<file path="src/rtl/psram_arb_pkg.sv">
// Shared types and constants for the two-port PSRAM APB arbiter.
package psram_arb_pkg;

    localparam int unsigned STRB_WIDTH = 4;

    typedef enum logic [1:0] {
        IDLE   = 2'd0,
        SETUP  = 2'd1,
        ACCESS = 2'd2
    } state_t;

    typedef enum logic [1:0] {
        NONE  = 2'd0,
        GNT_I = 2'd1,
        GNT_D = 2'd2
    } grant_t;

    localparam logic [STRB_WIDTH-1:0] STB_B = 4'b0001;
    localparam logic [STRB_WIDTH-1:0] STB_H = 4'b0011;
    localparam logic [STRB_WIDTH-1:0] STB_W = 4'b1111;

    // Only byte, halfword and word strobes are understood by the psram.
    function automatic logic strb_legal(input logic [STRB_WIDTH-1:0] strb);
        return (strb == STB_B) || (strb == STB_H) || (strb == STB_W);
    endfunction

endpackage

</file>
<file path="src/rtl/psram_arbiter_if.sv">
// Requester (I/D) and psram APB signals of the arbiter.
// slave : arbiter view (serves requesters, drives the psram port)
// master: environment view (requesters plus the psram itself)
interface psram_arbiter_if
    import psram_arb_pkg::*;
#(
    parameter int unsigned ADDR_WIDTH = 32,
    parameter int unsigned DATA_WIDTH = 32
) ();

    logic                  i_req;
    logic [ADDR_WIDTH-1:0] i_addr;
    logic                  i_ack;
    logic [DATA_WIDTH-1:0] i_rdata;
    logic                  i_err;

    logic                  d_req;
    logic [ADDR_WIDTH-1:0] d_addr;
    logic [DATA_WIDTH-1:0] d_wdata;
    logic                  d_write;
    logic [STRB_WIDTH-1:0] d_strb;
    logic                  d_ack;
    logic [DATA_WIDTH-1:0] d_rdata;
    logic                  d_err;

    logic [ADDR_WIDTH-1:0] m_paddr;
    logic [DATA_WIDTH-1:0] m_pdata;
    logic                  m_pwrite;
    logic [STRB_WIDTH-1:0] m_pstb;
    logic                  m_psel;
    logic                  m_penable;
    logic [DATA_WIDTH-1:0] m_prdata;
    logic                  m_pready;
    logic                  m_perr;

    modport slave (
        input  i_req, i_addr,
        output i_ack, i_rdata, i_err,
        input  d_req, d_addr, d_wdata, d_write, d_strb,
        output d_ack, d_rdata, d_err,
        output m_paddr, m_pdata, m_pwrite, m_pstb, m_psel, m_penable,
        input  m_prdata, m_pready, m_perr
    );

    modport master (
        output i_req, i_addr,
        input  i_ack, i_rdata, i_err,
        output d_req, d_addr, d_wdata, d_write, d_strb,
        input  d_ack, d_rdata, d_err,
        input  m_paddr, m_pdata, m_pwrite, m_pstb, m_psel, m_penable,
        output m_prdata, m_pready, m_perr
    );

endinterface

</file>
<file path="src/rtl/psram_arb_pick.sv">
// Combinational winner select between fetch (I) and load/store (D).
// PSRAM_ARB_RR_EN: round-robin, tie goes to rr_ptr (0 = I, 1 = D).
// Otherwise fixed priority D over I.
module psram_arb_pick
    import psram_arb_pkg::*;
(
    input  logic   i_req,
    input  logic   d_req,
    input  logic   rr_ptr,
    output grant_t gnt_c
);

    // Winner for the current IDLE cycle.
    always_comb begin
        gnt_c = NONE;
`ifdef PSRAM_ARB_RR_EN
        if (i_req && d_req) begin
            gnt_c = rr_ptr ? GNT_D : GNT_I;
        end else if (d_req) begin
            gnt_c = GNT_D;
        end else if (i_req) begin
            gnt_c = GNT_I;
        end
`else
        if (d_req) begin
            gnt_c = GNT_D;
        end else if (i_req) begin
            gnt_c = GNT_I;
        end
`endif
    end

`ifndef PSRAM_ARB_RR_EN
    logic unused_rr_ptr;
    assign unused_rr_ptr = rr_ptr;
`endif

endmodule

</file>
<file path="src/rtl/psram_arbiter.sv">
// Shares the APB-style psram port between fetch (I, read-only) and
// load/store (D). Runs SETUP/ACCESS and holds psel/penable until pready.
// Optional macro PSRAM_ARB_RR_EN selects round-robin arbitration.
module psram_arbiter
    import psram_arb_pkg::*;
#(
    parameter int unsigned ADDR_WIDTH = 32,
    parameter int unsigned DATA_WIDTH = 32
) (
    input  logic            pclk,
    input  logic            rst,
    psram_arbiter_if.slave  bus
);

    state_t state_q, state_d;
    grant_t grant_q, grant_d;
    logic   rr_ptr_q, rr_ptr_d;
    grant_t pick_gnt;
    logic   cmd_load;
    logic   xfer_done;
    logic   strb_fault;
    logic   i_req_live;
    logic   d_req_live;

    // A port whose ack is showing is still holding req for this cycle only.
    assign i_req_live = bus.i_req && !bus.i_ack;
    assign d_req_live = bus.d_req && !bus.d_ack;

    psram_arb_pick u_pick (
        .i_req  (i_req_live),
        .d_req  (d_req_live),
        .rr_ptr (rr_ptr_q),
        .gnt_c  (pick_gnt)
    );

    // State, grant and round-robin pointer registers.
    always_ff @(posedge pclk) begin
        if (rst) begin
            state_q  <= IDLE;
            grant_q  <= NONE;
            rr_ptr_q <= 1'b0;
        end else begin
            state_q  <= state_d;
            grant_q  <= grant_d;
            rr_ptr_q <= rr_ptr_d;
        end
    end

    // Next-state, grant and transfer events.
    always_comb begin
        state_d    = state_q;
        grant_d    = grant_q;
        rr_ptr_d   = rr_ptr_q;
        cmd_load   = 1'b0;
        xfer_done  = 1'b0;
        strb_fault = 1'b0;
        case (state_q)
            IDLE: begin
                grant_d = NONE;
                if (pick_gnt == GNT_D && !strb_legal(bus.d_strb)) begin
                    // Rejected without a bus cycle; still counts as D's turn.
                    strb_fault = 1'b1;
                    rr_ptr_d   = 1'b0;
                end else if (pick_gnt != NONE) begin
                    grant_d  = pick_gnt;
                    cmd_load = 1'b1;
                    state_d  = SETUP;
                end
            end
            SETUP: begin
                state_d = ACCESS;
            end
            ACCESS: begin
                if (bus.m_pready) begin
                    xfer_done = 1'b1;
                    state_d   = IDLE;
                    grant_d   = NONE;
                    rr_ptr_d  = (grant_q == GNT_I);
                end
            end
            default: begin
                state_d = IDLE;
                grant_d = NONE;
            end
        endcase
    end

    // Registered bus controls, command latch and requester responses.
    always_ff @(posedge pclk) begin
        if (rst) begin
            bus.m_psel    <= 1'b0;
            bus.m_penable <= 1'b0;
            bus.m_paddr   <= '0;
            bus.m_pdata   <= '0;
            bus.m_pwrite  <= 1'b0;
            bus.m_pstb    <= '0;
            bus.i_ack     <= 1'b0;
            bus.i_err     <= 1'b0;
            bus.i_rdata   <= '0;
            bus.d_ack     <= 1'b0;
            bus.d_err     <= 1'b0;
            bus.d_rdata   <= '0;
        end else begin
            bus.m_psel    <= (state_d != IDLE);
            bus.m_penable <= (state_d == ACCESS);
            bus.i_ack     <= xfer_done && (grant_q == GNT_I);
            bus.i_err     <= xfer_done && (grant_q == GNT_I) && bus.m_perr;
            bus.d_ack     <= (xfer_done && (grant_q == GNT_D)) || strb_fault;
            bus.d_err     <= (xfer_done && (grant_q == GNT_D) && bus.m_perr) || strb_fault;
            if (xfer_done && grant_q == GNT_I) begin
                bus.i_rdata <= DATA_WIDTH'(bus.m_prdata);
            end
            if (xfer_done && grant_q == GNT_D) begin
                bus.d_rdata <= DATA_WIDTH'(bus.m_prdata);
            end
            if (cmd_load) begin
                if (pick_gnt == GNT_I) begin
                    bus.m_paddr  <= ADDR_WIDTH'(bus.i_addr);
                    bus.m_pdata  <= '0;
                    bus.m_pwrite <= 1'b0;
                    bus.m_pstb   <= STB_W;
                end else begin
                    bus.m_paddr  <= ADDR_WIDTH'(bus.d_addr);
                    bus.m_pdata  <= DATA_WIDTH'(bus.d_wdata);
                    bus.m_pwrite <= bus.d_write;
                    bus.m_pstb   <= bus.d_strb;
                end
            end
        end
    end

endmodule

</file>
<file path="src/flat_wrapper.sv">
// flat-port wrapper written by rule: the top's interface ports become plain ports
module psram_arbiter_flat import psram_arb_pkg::*;
#(
    parameter int unsigned ADDR_WIDTH = 32,
    parameter int unsigned DATA_WIDTH = 32
)
  (pclk, rst, bus_i_req, bus_i_addr, bus_i_ack, bus_i_rdata, bus_i_err, bus_d_req, bus_d_addr, bus_d_wdata, bus_d_write, bus_d_strb, bus_d_ack, bus_d_rdata, bus_d_err, bus_m_paddr, bus_m_pdata, bus_m_pwrite, bus_m_pstb, bus_m_psel, bus_m_penable, bus_m_prdata, bus_m_pready, bus_m_perr);
  psram_arbiter_if #(.ADDR_WIDTH(ADDR_WIDTH), .DATA_WIDTH(DATA_WIDTH)) bus_i ();
  input  logic pclk;
  input  logic rst;
  input wire logic [$bits(bus_i.i_req)-1:0] bus_i_req;
  input wire logic [$bits(bus_i.i_addr)-1:0] bus_i_addr;
  output wire logic [$bits(bus_i.i_ack)-1:0] bus_i_ack;
  output wire logic [$bits(bus_i.i_rdata)-1:0] bus_i_rdata;
  output wire logic [$bits(bus_i.i_err)-1:0] bus_i_err;
  input wire logic [$bits(bus_i.d_req)-1:0] bus_d_req;
  input wire logic [$bits(bus_i.d_addr)-1:0] bus_d_addr;
  input wire logic [$bits(bus_i.d_wdata)-1:0] bus_d_wdata;
  input wire logic [$bits(bus_i.d_write)-1:0] bus_d_write;
  input wire logic [$bits(bus_i.d_strb)-1:0] bus_d_strb;
  output wire logic [$bits(bus_i.d_ack)-1:0] bus_d_ack;
  output wire logic [$bits(bus_i.d_rdata)-1:0] bus_d_rdata;
  output wire logic [$bits(bus_i.d_err)-1:0] bus_d_err;
  output wire logic [$bits(bus_i.m_paddr)-1:0] bus_m_paddr;
  output wire logic [$bits(bus_i.m_pdata)-1:0] bus_m_pdata;
  output wire logic [$bits(bus_i.m_pwrite)-1:0] bus_m_pwrite;
  output wire logic [$bits(bus_i.m_pstb)-1:0] bus_m_pstb;
  output wire logic [$bits(bus_i.m_psel)-1:0] bus_m_psel;
  output wire logic [$bits(bus_i.m_penable)-1:0] bus_m_penable;
  input wire logic [$bits(bus_i.m_prdata)-1:0] bus_m_prdata;
  input wire logic [$bits(bus_i.m_pready)-1:0] bus_m_pready;
  input wire logic [$bits(bus_i.m_perr)-1:0] bus_m_perr;
  assign bus_i.i_req = bus_i_req;
  assign bus_i.i_addr = bus_i_addr;
  assign bus_i_ack = bus_i.i_ack;
  assign bus_i_rdata = bus_i.i_rdata;
  assign bus_i_err = bus_i.i_err;
  assign bus_i.d_req = bus_d_req;
  assign bus_i.d_addr = bus_d_addr;
  assign bus_i.d_wdata = bus_d_wdata;
  assign bus_i.d_write = bus_d_write;
  assign bus_i.d_strb = bus_d_strb;
  assign bus_d_ack = bus_i.d_ack;
  assign bus_d_rdata = bus_i.d_rdata;
  assign bus_d_err = bus_i.d_err;
  assign bus_m_paddr = bus_i.m_paddr;
  assign bus_m_pdata = bus_i.m_pdata;
  assign bus_m_pwrite = bus_i.m_pwrite;
  assign bus_m_pstb = bus_i.m_pstb;
  assign bus_m_psel = bus_i.m_psel;
  assign bus_m_penable = bus_i.m_penable;
  assign bus_i.m_prdata = bus_m_prdata;
  assign bus_i.m_pready = bus_m_pready;
  assign bus_i.m_perr = bus_m_perr;
  psram_arbiter #(.ADDR_WIDTH(ADDR_WIDTH), .DATA_WIDTH(DATA_WIDTH)) u_core (.pclk(pclk), .rst(rst), .bus(bus_i));
endmodule
</file>
<file path="config.mk">
export PLATFORM = ihp-sg13g2
export DESIGN_NAME = psram_arbiter_flat
export DESIGN_NICKNAME = d
export VERILOG_FILES = /design/src/rtl/psram_arb_pkg.sv /design/src/rtl/psram_arbiter_if.sv /design/src/rtl/psram_arb_pick.sv /design/src/rtl/psram_arbiter.sv /design/src/flat_wrapper.sv
export SDC_FILE = /design/constraint.sdc
export NUM_CORES = 1
export LEC_CHECK = 0
export ABC_AREA = 1
export BUFFER_PORTS_ARGS = -buffer_cell sg13g2_buf_2
export CAP_MARGIN = 20
export CORE_MARGIN = 20
export CORE_UTILIZATION = 30
export CTS_CLUSTER_SIZE = 5
export DETAILED_ROUTE_END_ITERATION = 6
export GPL_ROUTABILITY_DRIVEN = 1
export SLEW_MARGIN = 10
export SYNTH_ARGS = -nofsm -noshare
export SYNTH_HDL_FRONTEND = slang
export SYNTH_SLANG_ARGS = --single-unit
</file>
<file path="constraint.sdc">
create_clock -name pclk -period 2.35 [get_ports pclk]
set_clock_uncertainty 0.2 [all_clocks]
set_input_delay 0.5875 -clock pclk [delete_from_list [all_inputs] [get_ports pclk]]
set_output_delay 0.5875 -clock pclk [all_outputs]
set_load 0.02 [all_outputs]
</file>
=== Word level (Yosys, flattened, before mapping) ===
Cells that the tools add are included.
Widths: inputs -> output; s select.

* Register bits: 143

* Bitwise operators: 1
* Muxes and demuxes: 21
* Reductions and logical operators: 18
* Equality and inequality tests: 11

{| class="wikitable"
|+ Operator list
! operator !! count
|-
| $mux 32 || 2
|-
| $mux 2 || 7
|-
| $pmux 2 s3 || 2
|-
| $mux 1 || 9
|-
| $eq 2x2->1 const B || 4
|-
| $logic_and 1x1->1 || 7
|-
| $eq 2x1->1 const B || 3
|-
| $eq 4x1->1 const B || 1
|-
| $eq 4x2->1 const B || 1
|-
| $eq 4x4->1 const B || 1
|-
| $logic_or 1x1->1 || 4
|-
| $mux 4 || 1
|-
| $reduce_bool 2->1 || 2
|-
| $logic_not 1->1 || 3
|-
| $logic_not 2->1 || 1
|-
| $ne 2x2->1 const B || 1
|-
| $reduce_and 2->1 || 1
|-
| $not 1->1 || 1
|}

=== Longest topological paths before layout ===
Gate-level depths: netlist (run 1).

* Depth after elaboration: 9
* Mapped depth: 12
* Gate-level depth less buffers: 8

=== Hierarchy ===
From an unflattened synthesis (run 1), not the netlist that was laid out.

* Cells, all modules: 720
* Area total of the unflattened synthesis: 11987.7 um^2

{| class="wikitable"
|+ By module, submodules not included
! module !! cells each !! instances !! seq. area each (um^2) !! area each (um^2)
|-
| psram_arbiter || 717 || 1 || 7005.4 || 11962.3
|-
| psram_arb_pick || 3 || 1 || 0.0 || 25.4
|}

=== Worst setup path after synthesis (run 1) ===
Ideal clock, no wire load.

* Path kind: input to register
* From: input port bus_d_strb[2]
* To: register, netlist name u_core.bus.m_paddr[10]
* Data arrival time: 1.263 ns
* Buffers on the path: 4
* Required time: 2.032 ns
* Setup time: 0.118 ns
* Stages: 12
* Setup slack: 0.770 ns
* Path through: inv_2 > nand2_2 > nand2_2 > nor2_2 > buf_4 > nand2_2 > buf_8 > nand2_2 > buf_8 > buf_16 > nand2_2 > nor2b_1

* Word-level cells in the longest chain between the ends: 7
* Elaborated cells between the ends (all ways): 9

{| class="wikitable"
|+ Ends and longest elaborated chain
! what !! RTL line !! source
|-
| from (decl) || flat_wrapper.sv:20 || <nowiki>input wire logic [$bits(bus_i.d_strb)-1:0] bus_d_strb;</nowiki>
|-
| $eq 4x1->1 / $eq 4x2->1 (equally long branches) || psram_arb_pkg.sv:24 || <nowiki>return (strb == STB_B) || (strb == STB_H) || (strb == STB_W);</nowiki>
|-
| $logic_or 1x1->1 || psram_arb_pkg.sv:24 ||
|-
| $logic_or 1x1->1 * || psram_arb_pkg.sv:24 ||
|-
| $logic_not 1->1 * || psram_arbiter.sv:60 || <nowiki>if (pick_gnt == GNT_D && !strb_legal(bus.d_strb)) begin</nowiki>
|-
| $logic_and 1x1->1 * || psram_arbiter.sv:60 ||
|-
| $mux 1 * || psram_arbiter.sv:60 ||
|-
| $mux 1 * || psram_arbiter.sv:57 || <nowiki>case (state_q)</nowiki>
|}

Mark *: on every way between the ends. The rest lies on a longest branch, timed or not.
A chain may end at the register's enable or synchronous reset.

=== Worst setup path in the final report (run 1) ===
* From: input port bus_d_strb[2]
* To: register, netlist name u_core.bus.m_paddr[31]

* Word-level cells in the longest chain between the ends: 7
* Elaborated cells between the ends (all ways): 9

{| class="wikitable"
|+ Ends and longest elaborated chain
! what !! RTL line
|-
| $eq 4x1->1 / $eq 4x2->1 (equally long branches) || psram_arb_pkg.sv:24
|-
| $logic_or 1x1->1 || psram_arb_pkg.sv:24
|-
| $logic_or 1x1->1 * || psram_arb_pkg.sv:24
|-
| $logic_not 1->1 * || psram_arbiter.sv:60
|-
| $logic_and 1x1->1 * || psram_arbiter.sv:60
|-
| $mux 1 * || psram_arbiter.sv:60
|-
| $mux 1 * || psram_arbiter.sv:57
|}

Marks and branches as above.

==> results.md, run 1 <==
* HPWL after detailed placement at 26300 um
* Number of cells in the design after placement at approximately 1200
* Unique cell type count in the Yosys netlist at 20
* Final net count at about 1400
* Row Count at 53
* Post-layout min period at between 1.5 and 2 ns
* Port bufs at roughly 280
* Vias in the first global route at 6659
* Latest clock arrival within the worst-skew pair at roughly 0.37 ns
* Synthesis-stage register bit count at around 140
* LEAKAGE at around 1500 nW
* Detailed-route vias per instance at ~5
* Largest cells by area after synthesis: sg13g2_dfrbpq_1 (56%), sg13g2_a21oi_1 (9.8%), sg13g2_nand3_1 (7.3%)
* Worst hold slack after final layout at 0.0832 ns
* Post-synthesis to final-layout area growth at 40.9%
* Setup TNS at 0 ns
* Synth warn at 1
* CTS tree: done
* Sinks on the clock net at around 140
* Layout cell share with drive strength beyond 1 at 0.293
* Prevailing post-synth register cell: sg13g2_dfrbpq_1
* CTS hold repair buffers at 0
* Period Utilization, post-route at 0.673
* Number of levels in the clock H-tree at 5
* Critical path cell sequence: buf_2, inv_2, nand2_2, nand2_2, nor2_2, nand2_2, nand2_2, buf_1, nand2_1, nor2b_1
* Count of fill cells added during filler insertion at 2547
* Count of endpoints failing setup in the final report at 0
* Clock-pin slew on the worst setup and hold paths at approximately 0.030 ns
* Cell area after placement at between 15000 and 20000 um^2
* DRC violation count after routing at 0
* Worst stage delay on the critical path at ~0.23 ns
* Relative slew slack at 0.906
* DIE HEIGHT at between 200 and 250 um
* Tap cell instance count at 0
* CORE AREA at between 40000 and 50000 um^2
* Violations in the final reports: max-fanout violations
* Area leader, netlist: sg13g2_dfrbpq_1
* Via total after detailed routing at 6278
* Combined area of all synthesized cells at approximately 12000 um^2
* Type of origin of the critical path: primary input
* Max-cap check violation count at 0
* Worst Min Path Start: u_core.bus.i_rdata[10]
* Die outline width at around 240 um
* WL per Instance at ~25 um
* Worst reg2reg path startpoint: u_core.bus.d_ack
* Average footprint of a synthesized cell at between 15 and 20 um^2
* ANT nets after route at 0
* Slew of the pin with the lowest slew margin at 0.235 ns
* Gates resized, CTS repair at 0
* Maximum root-to-sink buffer count at 3
* Most frequent cell on the critical path: sg13g2_nand2_2
* Area of combinational cells with multiple inputs at 4160 um^2
* Number of cells in the finished layout apart from fillers at 1290
* Most numerous cell types in the synthesized netlist: sg13g2_dfrbpq_1 (142), sg13g2_a21oi_1 (135), sg13g2_inv_1 (103)
* Setup repair after global routing missed its margin: false
* Data arrival time of the critical path at about 1.6 ns
* Pins over their fanout limit at 1
* GRT overflow at 0
* Total routed wirelength at 32200 um
* Fmax achieved at ~0.63 GHz
* Postcts setup bufs at 0
* Post-Place Setup Slack at 0.352 ns
* CP max-delay cell: sg13g2_buf_1
* Outcome: finished, violations left
* Antenna violations before repair at 0
* Type of the setup path with the least slack: in -> reg
* Instance count of the mapped netlist at 773
* Worst Setup End Kind: register
* Post-route cell area at between 15000 and 20000 um^2
* Total power density per cell area at ~400 nW/um^2
* Boundary pin count at approximately 280
* Worst setup slack after layout at a little under 0.8 ns
* Final Core Density at 0.431
* Yosys top cell area share at 0.558
* CP required at between 2 and 2.5 ns
* Maximum number of pins on one net before global-route repair at 17
* Final Hold Vio Count at 0
* Starting density of the core at 0.306
* Cell at the root of the clock tree: sg13g2_buf_8
* Crit path launch: bus_d_strb[2]
* Path category of the worst min-delay check: reg -> reg
* Total power consumption of the routed design at 6.95 mW
* 1st-pass router iterations at 4
* TritonCTS Buffers at 49
* Last weighted congestion value of the routability-driven placer at 0.569
* Total inserted antenna cells at 0
* Area taken by flip-flops and latches at ~7000 um^2
* Global-route usage over all layers at 0.0705
* First-pass GRT wire length at roughly 47000 um
* Initial DRC Count at 180
* Maximum net fanout on the critical path at 8
* Maximum ir drop on the vdd rail at slightly below 10 mV
* Die footprint at 59500 um^2
* Max-slew violation count at 0
* Most frequent cell after synthesis: sg13g2_dfrbpq_1
* Sequential share of the synthesized area at 0.558
[kinds of logic after synthesis]
group           synth area share
other cells             0.000582
compound gates             0.149
buf+inv                    0.108
simple gates               0.185
flops                      0.558
[cells in the final DEF, fill, tap and decap left out]
cell	count
sg13g2_nand2_1	42
sg13g2_nor2_2	5
sg13g2_inv_2	3
sg13g2_buf_16	16
sg13g2_nand3_1	100
sg13g2_buf_2	285
sg13g2_buf_1	90
sg13g2_tiehi	142
sg13g2_and2_1	1
sg13g2_nor3_2	1
sg13g2_nand2_2	32
sg13g2_buf_8	33
sg13g2_nor2b_1	66
sg13g2_nor2_1	9
sg13g2_a21oi_2	1
sg13g2_buf_4	2
sg13g2_dfrbpq_1	142
sg13g2_o21ai_1	68
sg13g2_a21oi_1	135
sg13g2_inv_1	117
[worst max-delay path, delay by kind of cell]
kind                   cells  cell delay, ns
AND/OR/NAND/NOR            7            0.69
buffers and inverters      3            0.35
[layout make-up]
| cell class | count | share of cell area |
|---|---|---|
| clock buffers | 49 | 0.0856 |
| clock inverters | 14 | 0.00434 |
| inverters | 106 | 0.0331 |
| multi-input cells | 460 | 0.237 |
| flip-flops and latches | 142 | 0.396 |
| tie cells | 142 | 0.0586 |
| repair buffers | 377 | 0.186 |
[final timing paths]
check,endpoint,slack (ns),cells past startpoint
worst max-delay path,u_core.bus.m_paddr[31],0.77,10
worst min-delay path,u_core.bus.i_rdata[10],0.08,2
worst max register to register,u_core.bus.m_paddr[31],0.86,8
worst min register to register,u_core.bus.i_rdata[10],0.08,2
[layer usage]
layer / routed length (um) / track usage / part of all wire
Metal2: 16900 / 0.166 / 0.52
Metal4: 114 / 0 / 0.0035
Metal5: 0 / 0 / 0
Metal3: 15200 / 0.121 / 0.47
[state kept, by name, indices dropped and copies added (netlist names), 2 cells and up]
| name | flops |
|---|---|
| u_core.bus.d_rdata | 32 |
| u_core.bus.i_rdata | 32 |
| u_core.bus.m_paddr | 32 |
| u_core.bus.m_pdata | 32 |
| u_core.bus.m_pstb | 4 |
| u_core.grant_q | 2 |
| u_core.state_q | 2 |
[where the power goes]
group	internal, mW	switching (mW)	total [mW]
sequential	3.40	0.0340	3.44
combinational	0.243	0.351	0.594
clock	2.03	0.884	2.92
total	5.68	1.27	6.95
Power figures use the tool's default switching activity.
==> run 2, diff against run 1 <==
- ABC_AREA: 1 -> 0
- clock period: 2.35 -> 1.5 ns (I/O delays scaled with it)
==> run 2 against run 1 <==
Against the previous run:
- the flow still finishes with violations (max-fanout violations)
- count of clock-buffer cells in the layout stayed put
- sequential power is 56% higher
- final cell count is 2.2% lower
- first-iteration DRC count is 25% higher
- die area is 2.9% lower
- sequential cell count stayed put
- utilization is 4.6 points higher
- critical path depth is 2 lower
- hold slack worse by 0.034 ns
- register-to-register slack worse by 0.75 ns
- largest power group unchanged
==> results.md, run 2 <==
* Worst R2R Path Depth at 8 (unchanged)
* Combined area of all synthesized cells at 12000 um^2 (was 12500 um^2)
* Wire length on Metal2 at 16900 um (about the same)
* Path category of the worst min-delay check: in -> reg (was reg -> reg)
* CORE AREA at 39300 um^2 (was 40800 um^2)
* Die outline width at 240 um (was 244 um)
* DRC violation count after routing at 0 (unchanged)
* Detailed-route vias per instance at 4.90 (was 4.87)
* Outcome: finished, violations left (unchanged)
* Sinks on the clock net at 142 (unchanged)
* Synth warn at 1 (unchanged)
* Max-slew violation count at 0 (unchanged)
* Vias in the first global route at 6799 (was 6659)
* Period Utilization, post-route at 0.927
* Post-Place Setup Slack at -0.204 ns (was 0.352 ns)
* Tap cell instance count at 0 (unchanged)
* Final Hold Vio Count at 0 (unchanged)
* Layout cell share with drive strength beyond 1 at 0.353 (was 0.293)
* Post-synthesis to final-layout area growth at 55.9% (was 40.9%)
* Most common cell after layout, fill and taps aside: sg13g2_buf_2 (unchanged)
* WL per Instance at 25.5 um (was 25.0 um)
* Postcts setup bufs at 0 (unchanged)
* Final Core Density at 0.477 (was 0.431)
* ANT nets after route at 0 (unchanged)
* LEAKAGE at 1420 nW (was 1550 nW)
* Die footprint at 57800 um^2 (was 59500 um^2)
* CTS tree: done (unchanged)
* Crit path launch: u_core.bus.d_ack (was bus_d_strb[2])
* CP max-delay cell: sg13g2_dfrbpq_1 (was sg13g2_buf_1)
* Pins over their fanout limit at 1 (unchanged)
* Most frequent cells in the layout: sg13g2_buf_2 (297), sg13g2_tiehi (142), sg13g2_dfrbpq_1 (141) (was sg13g2_buf_2 (285), sg13g2_dfrbpq_1 (142), sg13g2_tiehi (142))
* Relative slew slack at 0.920 (was 0.906)
* Critical path cell sequence: nand2b_2, and4_1, a21oi_1, buf_8, buf_8, buf_2, nor2_1, nor3_1 (was buf_2, inv_2, nand2_2, nand2_2, nor2_2, nand2_2, nand2_2, buf_1, nand2_1, nor2b_1)
* First-pass GRT wire length at 48600 um (was 47200 um)
* Worst stage delay on the critical path at 0.19 ns (was 0.23 ns)
* Clock-pin slew on the worst setup and hold paths at 0.03 ns (about the same)
* Global-route usage over all layers at 0.0731 (was 0.0705)
* Count of endpoints failing setup in the final report at 0 (unchanged)
* Average footprint of a synthesized cell at 18.0 um^2 (was 16.1 um^2)
* Type of origin of the critical path: register (was primary input)
* Port bufs at 277 (unchanged)
* Area leader, netlist: sg13g2_dfrbpq_1 (unchanged)
* Largest cells by area after synthesis: sg13g2_dfrbpq_1 (58%), sg13g2_nand2_1 (8.1%), sg13g2_a21oi_1 (5.6%) (was sg13g2_dfrbpq_1 (56%), sg13g2_a21oi_1 (9.8%), sg13g2_nand3_1 (7.3%))
* Yosys top cell area share at 0.578 (was 0.558)
* Max-cap check violation count at 0 (unchanged)
* Most numerous cell types in the synthesized netlist: sg13g2_dfrbpq_1 (142), sg13g2_nand2_1 (135), sg13g2_a21oi_1 (74), sg13g2_nor2_1 (74), sg13g2_nor3_1 (37) (was sg13g2_dfrbpq_1 (142), sg13g2_a21oi_1 (135), sg13g2_inv_1 (103))
* Initial DRC Count at 225 (was 180)
* WL Metal4 at 346 um (was 114 um)
* Last element of the critical path: u_core.bus.m_paddr[22] (was u_core.bus.m_paddr[31])
* Violations in the final reports: max-fanout violations (unchanged)
* Cell at the root of the clock tree: sg13g2_buf_8 (unchanged)
* Total inserted antenna cells at 0 (unchanged)
* Top layer reached by signal wires: Metal4 (unchanged)
* Starting density of the core at 0.306 (about the same)
* Prevailing post-synth register cell: sg13g2_dfrbpq_1 (unchanged)
* Sequential share of the synthesized area at 0.578 (was 0.558)
* Worst reg2reg path startpoint: u_core.bus.d_ack (unchanged)
* Latest clock arrival within the worst-skew pair at 0.36 ns (was 0.37 ns)
* Type of the setup path with the least slack: reg -> reg (was in -> reg)
* Most frequent cell on the critical path: sg13g2_buf_8 (was sg13g2_nand2_2)
* Maximum number of pins on one net before global-route repair at 17 (unchanged)
* CP required at 1.52 ns (was 2.40 ns)
* 1st-pass router iterations at 4 (unchanged)
* Data arrival time of the critical path at 1.41 ns (was 1.63 ns)
* Maximum root-to-sink buffer count at 3 (unchanged)
* Worst setup slack after layout at 0.109 ns (was 0.768 ns)
* End of the worst register-to-register path: u_core.bus.m_paddr[22] (was u_core.bus.m_paddr[31])
* Unique cell type count in the Yosys netlist at 26 (was 20)
* Instance count of the mapped netlist at 669 (was 773)
* Synthesis-stage register bit count at 142 (unchanged)
* Worst reg2reg setup slack at 0.11 ns (was 0.86 ns)
* Total routed wirelength at 32200 um (about the same)
* Maximum net fanout on the critical path at 8 (unchanged)
* Fmax achieved at 0.719 GHz
* HPWL after detailed placement at 25500 um (was 26300 um)
* Last weighted congestion value of the routability-driven placer at 0.588 (was 0.569)
* Antenna violations before repair at 0 (unchanged)
* Total power density per cell area at 577 nW/um^2 (was 395 nW/um^2)
* Row Count at 52 (was 53)
* DIE HEIGHT at 240 um (was 244 um)
* Boundary pin count at 278 (unchanged)
* Final net count at 1388 (was 1417)
* GRT overflow at 0 (unchanged)
* TritonCTS Buffers at 49 (unchanged)
* Total number of cells along the worst setup path at 8 (was 10)
* Routed length on Metal3 at 14900 um (was 15200 um)
* Most frequent cell after synthesis: sg13g2_dfrbpq_1 (unchanged)
* Slew of the pin with the lowest slew margin at 0.199 ns (was 0.235 ns)
* Family with the most delay on the worst path: simple AND/OR/NAND/NOR gates (unchanged)
* Setup repair after global routing missed its margin: false (unchanged)
* Number of levels in the clock H-tree at 5 (unchanged)
* Bufs and invs on worst path at 3 (unchanged)
* Maximum ir drop on the vdd rail at 10.1 mV (was 9.63 mV)
* Via total after detailed routing at 6184 (was 6278)
* Worst Setup End Kind: register (unchanged)
* Post-layout min period at 1.39 ns
run 2: worst register-to-register path, delay by kind of cell (launching register included):
kind / cells / stage delay [ns]
simple gates: 4 / 0.43
buf+inv: 3 / 0.30
compound gates: 1 / 0.12
flops: 1 / 0.19
run 2: cell type report:
class                           count  area [um^2]
Sequential cell                   142         6960
Multi-Input combinational cell    466         4400
Tie cell                          142         1030
Clock inverter                     14         76.2
Fill cell                        2315        20600
Clock buffer                       49         1500
Timing Repair Buffer              442         4760
Inverter                            6         32.7
run 2: worst min-delay path by stage:
stage	from	end	slack, ns	cells past startpoint
floorplan	u_core.grant_q[1]	u_core.grant_q[1]	0.11	2
detailed placement	u_core.bus.i_rdata[27]	u_core.bus.i_rdata[27]	0.09	2
global placement	u_core.bus.i_rdata[27]	u_core.bus.i_rdata[27]	0.08	2
global route	bus_d_strb[1]	u_core.bus.m_pstb[1]	0.03	3
finish	bus_d_strb[1]	u_core.bus.m_pstb[1]	0.05	3
CTS	bus_d_strb[1]	u_core.bus.m_pstb[1]	0.02	3
run 2: repair_timing:
item	4_1_cts	5_1_grt
endpoints found under the setup margin	0	15
gates resized for setup	0	3
hold endpoints to repair	99	0
hold buffers	66	0
run 2: cells by family after synthesis:
family	synth area share
multiplexers	0.0482
flip-flops	0.578
AND/OR/NAND/NOR	0.223
buffers and inverters	0.0558
AO/OA/AOI/OAI	0.0950
other	0.000603
run 2: per-stage QoR:
step	TNS (ns)	cell area, um^2	power (mW)	cells	hold WS (ns)
2_1_floorplan	0	13100	5.79	810	0.108
3_3_place_gp	-0.293	16100	6.18	1130	0.0814
3_5_place_dp	-3.88	16100	6.18	1132	0.0893
4_1_cts	0	18800	10.9	1261	0.0190
5_1_grt	0	18800	11.2	1261	0.0263
6_report	0	18800	10.8	1261	0.0496
run 2: power by group:
| group | switching (mW) | internal, mW |
|---|---|---|
| clock network | 1.38 | 3.19 |
| registers | 0.0460 | 5.30 |
| logic | 0.450 | 0.460 |
| total | 1.87 | 8.95 |
run 2: metal layers:
metal,vias up,GRT usage
Metal1,3368,-
Metal4,0,0
Metal5,-,0
Metal3,45,0.121
Metal2,2771,0.177
==> run 3, diff against run 2 <==
- HOLD_SLACK_MARGIN: unset -> 0.12
==> run 3 against run 2 <==
Against the previous run:
- the run still ends with max-fanout violations unresolved
- critical path type is now in -> reg
- routed wire length rose by 19%
- final cell count grew 13%
- via count is 16% higher
- global-route usage increased by 1.3 points
- largest power group unchanged
- non-clock buffer count up 170
- die area did not move
==> results.md, run 3 (synthesized netlist as in run 2, its figures left out) <==
* Path category of the worst min-delay check: reg -> reg (was in -> reg)
* Vias in the first global route at 7633 (was 6799)
* Max-slew violation count at 0 (unchanged)
* HPWL after detailed placement at 25500 um (unchanged)
* Post-layout min period at 1.44 ns (was 1.39 ns)
* Slew of the pin with the lowest slew margin at 0.204 ns (was 0.199 ns)
* Relative slew slack at 0.919 (was 0.920)
* Fmax achieved at 0.696 GHz (was 0.719 GHz)
* Setup repair after global routing missed its margin: false (unchanged)
* Period Utilization, post-route at 0.958 (was 0.927)
* Final Core Density at 0.548 (was 0.477)
* Max-cap check violation count at 0 (unchanged)
* WL Metal4 at 1100 um (was 346 um)
* Initial DRC Count at 363 (was 225)
* Crit path launch: bus_m_pready (was u_core.bus.d_ack)
* Port bufs at 277 (unchanged)
* LEAKAGE at 1320 nW (was 1420 nW)
* CORE AREA at 39300 um^2 (unchanged)
* Worst reg2reg path startpoint: u_core.bus.d_ack (unchanged)
* Final Hold Vio Count at 0 (unchanged)
* Maximum net fanout on the critical path at 7 (was 8)
* Latest clock arrival within the worst-skew pair at 0.37 ns (was 0.36 ns)
* Worst stage delay on the critical path at 0.36 ns (was 0.19 ns)
* CTS tree: done (unchanged)
* Type of the setup path with the least slack: in -> reg (was reg -> reg)
* Detailed-route vias per instance at 5.01 (was 4.90)
* Post-synthesis to final-layout area growth at 79.0% (was 55.9%)
* Critical path cell sequence: dlygate4sd3_1, buf_2, nand2_2, nor3_2, buf_8, buf_4, nand2_1, a21oi_1 (was nand2b_2, and4_1, a21oi_1, buf_8, buf_8, buf_2, nor2_1, nor3_1)
* Final net count at 1558 (was 1388)
* Starting density of the core at 0.306 (unchanged)
* Maximum root-to-sink buffer count at 3 (unchanged)
* Pins over their fanout limit at 1 (unchanged)
* Via total after detailed routing at 7164 (was 6184)
* CP max-delay cell: sg13g2_dlygate4sd3_1 (was sg13g2_dfrbpq_1)
* Most common cell after layout, fill and taps aside: sg13g2_buf_2 (unchanged)
* Outcome: finished, violations left (unchanged)
* Count of fill cells added during filler insertion at 2108 (was 2315)
* Area of combinational cells with multiple inputs at 4400 um^2 (unchanged)
* Routed length on Metal3 at 16400 um (was 14900 um)
* Type of origin of the critical path: primary input (was register)
* Cell at the root of the clock tree: sg13g2_buf_8 (unchanged)
* Violations in the final reports: max-fanout violations (unchanged)
* Post-route cell area at 21500 um^2 (was 18800 um^2)
* Worst Setup End Kind: register (unchanged)
* Total power density per cell area at 514 nW/um^2 (was 577 nW/um^2)
* Die outline width at 240 um (unchanged)
* Maximum number of pins on one net before global-route repair at 17 (unchanged)
* Family with the most delay on the worst path: buffers and inverters (was simple AND/OR/NAND/NOR gates)
* DIE HEIGHT at 240 um (unchanged)
* Clock-pin slew on the worst setup and hold paths at 0.03 ns (about the same)
* Worst Min Path Start: u_core.bus.m_pdata[12] (was bus_d_strb[1])
* Data arrival time of the critical path at 1.47 ns (was 1.41 ns)
* WL per Instance at 26.7 um (was 25.5 um)
* 1st-pass router iterations at 4 (unchanged)
* CP required at 1.54 ns (was 1.52 ns)
* Die footprint at 57800 um^2 (unchanged)
* Sinks on the clock net at 142 (unchanged)
* Area taken by flip-flops and latches at 6960 um^2 (unchanged)
* Cell area after placement at 16100 um^2 (unchanged)
* Number of levels in the clock H-tree at 5 (unchanged)
* Tap cell instance count at 0 (unchanged)
* Antenna violations before repair at 0 (unchanged)
* Last weighted congestion value of the routability-driven placer at 0.588 (unchanged)
* Row Count at 52 (unchanged)
* Boundary pin count at 278 (unchanged)
* DRC violation count after routing at 0 (unchanged)
* First-pass GRT wire length at 57200 um (was 48600 um)
* ANT nets after route at 0 (unchanged)
* Worst hold slack after final layout at 0.108 ns (was 0.0496 ns)
* Count of endpoints failing setup in the final report at 0 (unchanged)
* Layout cell share with drive strength beyond 1 at 0.311 (was 0.353)
* GRT overflow at 0 (unchanged)
* Wire length on Metal2 at 20700 um (was 16900 um)
* Total routed wirelength at 38200 um (was 32200 um)
* Maximum ir drop on the vdd rail at 9.16 mV (was 10.1 mV)
* Most frequent cells in the layout: sg13g2_buf_2 (297), sg13g2_dlygate4sd3_1 (236), sg13g2_tiehi (142) (was sg13g2_buf_2 (297), sg13g2_tiehi (142), sg13g2_dfrbpq_1 (141))
* Global-route usage over all layers at 0.0863 (was 0.0731)
* TritonCTS Buffers at 49 (unchanged)
* Bufs and invs on worst path at 4 (was 3)
* Total inserted antenna cells at 0 (unchanged)
[run 3: metal layers]
| layer | share of wire | global-route usage |
|---|---|---|
| Metal4 | 0.029 | 0.00271 |
| Metal3 | 0.43 | 0.131 |
| Metal2 | 0.54 | 0.222 |
| Metal5 | 0 | 0 |
[run 3: power breakdown]
part / switching (mW) / internal [mW] / total [mW]
logic: 0.509 / 0.640 / 1.15
registers: 0.0447 / 5.30 / 5.35
clock network: 1.39 / 3.19 / 4.58
[run 3: worst paths after layout]
path	slack [ns]	depth (start not counted)	to
worst max-delay path	0.06	8	u_core.bus.d_rdata[31]
worst min-delay path	0.11	2	u_core.bus.m_pdata[12]
worst max register to register	0.10	8	u_core.bus.m_paddr[16]
worst min register to register	0.11	2	u_core.bus.m_pdata[12]
[run 3: cell type report]
type                       instances  share of cell area
clock buffer                      49              0.0698
multi-input combinational        466               0.204
inverter                           6             0.00152
sequential                       142               0.323
clock inverter                    14             0.00354
tie                              142              0.0478
timing repair buffer             612               0.350
[run 3: worst reg2reg max path: cells and delay by family (launching register included)]
family | cells | stage delay (ns)
flip-flops | 1 | 0.20
AND/OR/NAND/NOR | 4 | 0.44
buffers and inverters | 3 | 0.31
AO/OA/AOI/OAI | 1 | 0.14
[run 3: stage by stage]
step                power (mW)  instances  setup TNS, ns  setup slack (ns)
floorplan                 5.79        810              0             0.191
global placement          6.18       1130         -0.293           -0.0240
detailed placement        6.18       1132          -3.88            -0.204
CTS                       11.1       1431              0            0.0398
global route              11.4       1431              0           0.00186
finish                    11.1       1431              0            0.0631
[run 3: timing repair]
item / CTS / global route
endpoints found under the setup margin: 0 / 16
endpoints found under the hold margin: 135 / 0
setup buffers: 0 / 0
hold buffers: 236 / 0
gates resized for setup: 0 / 3
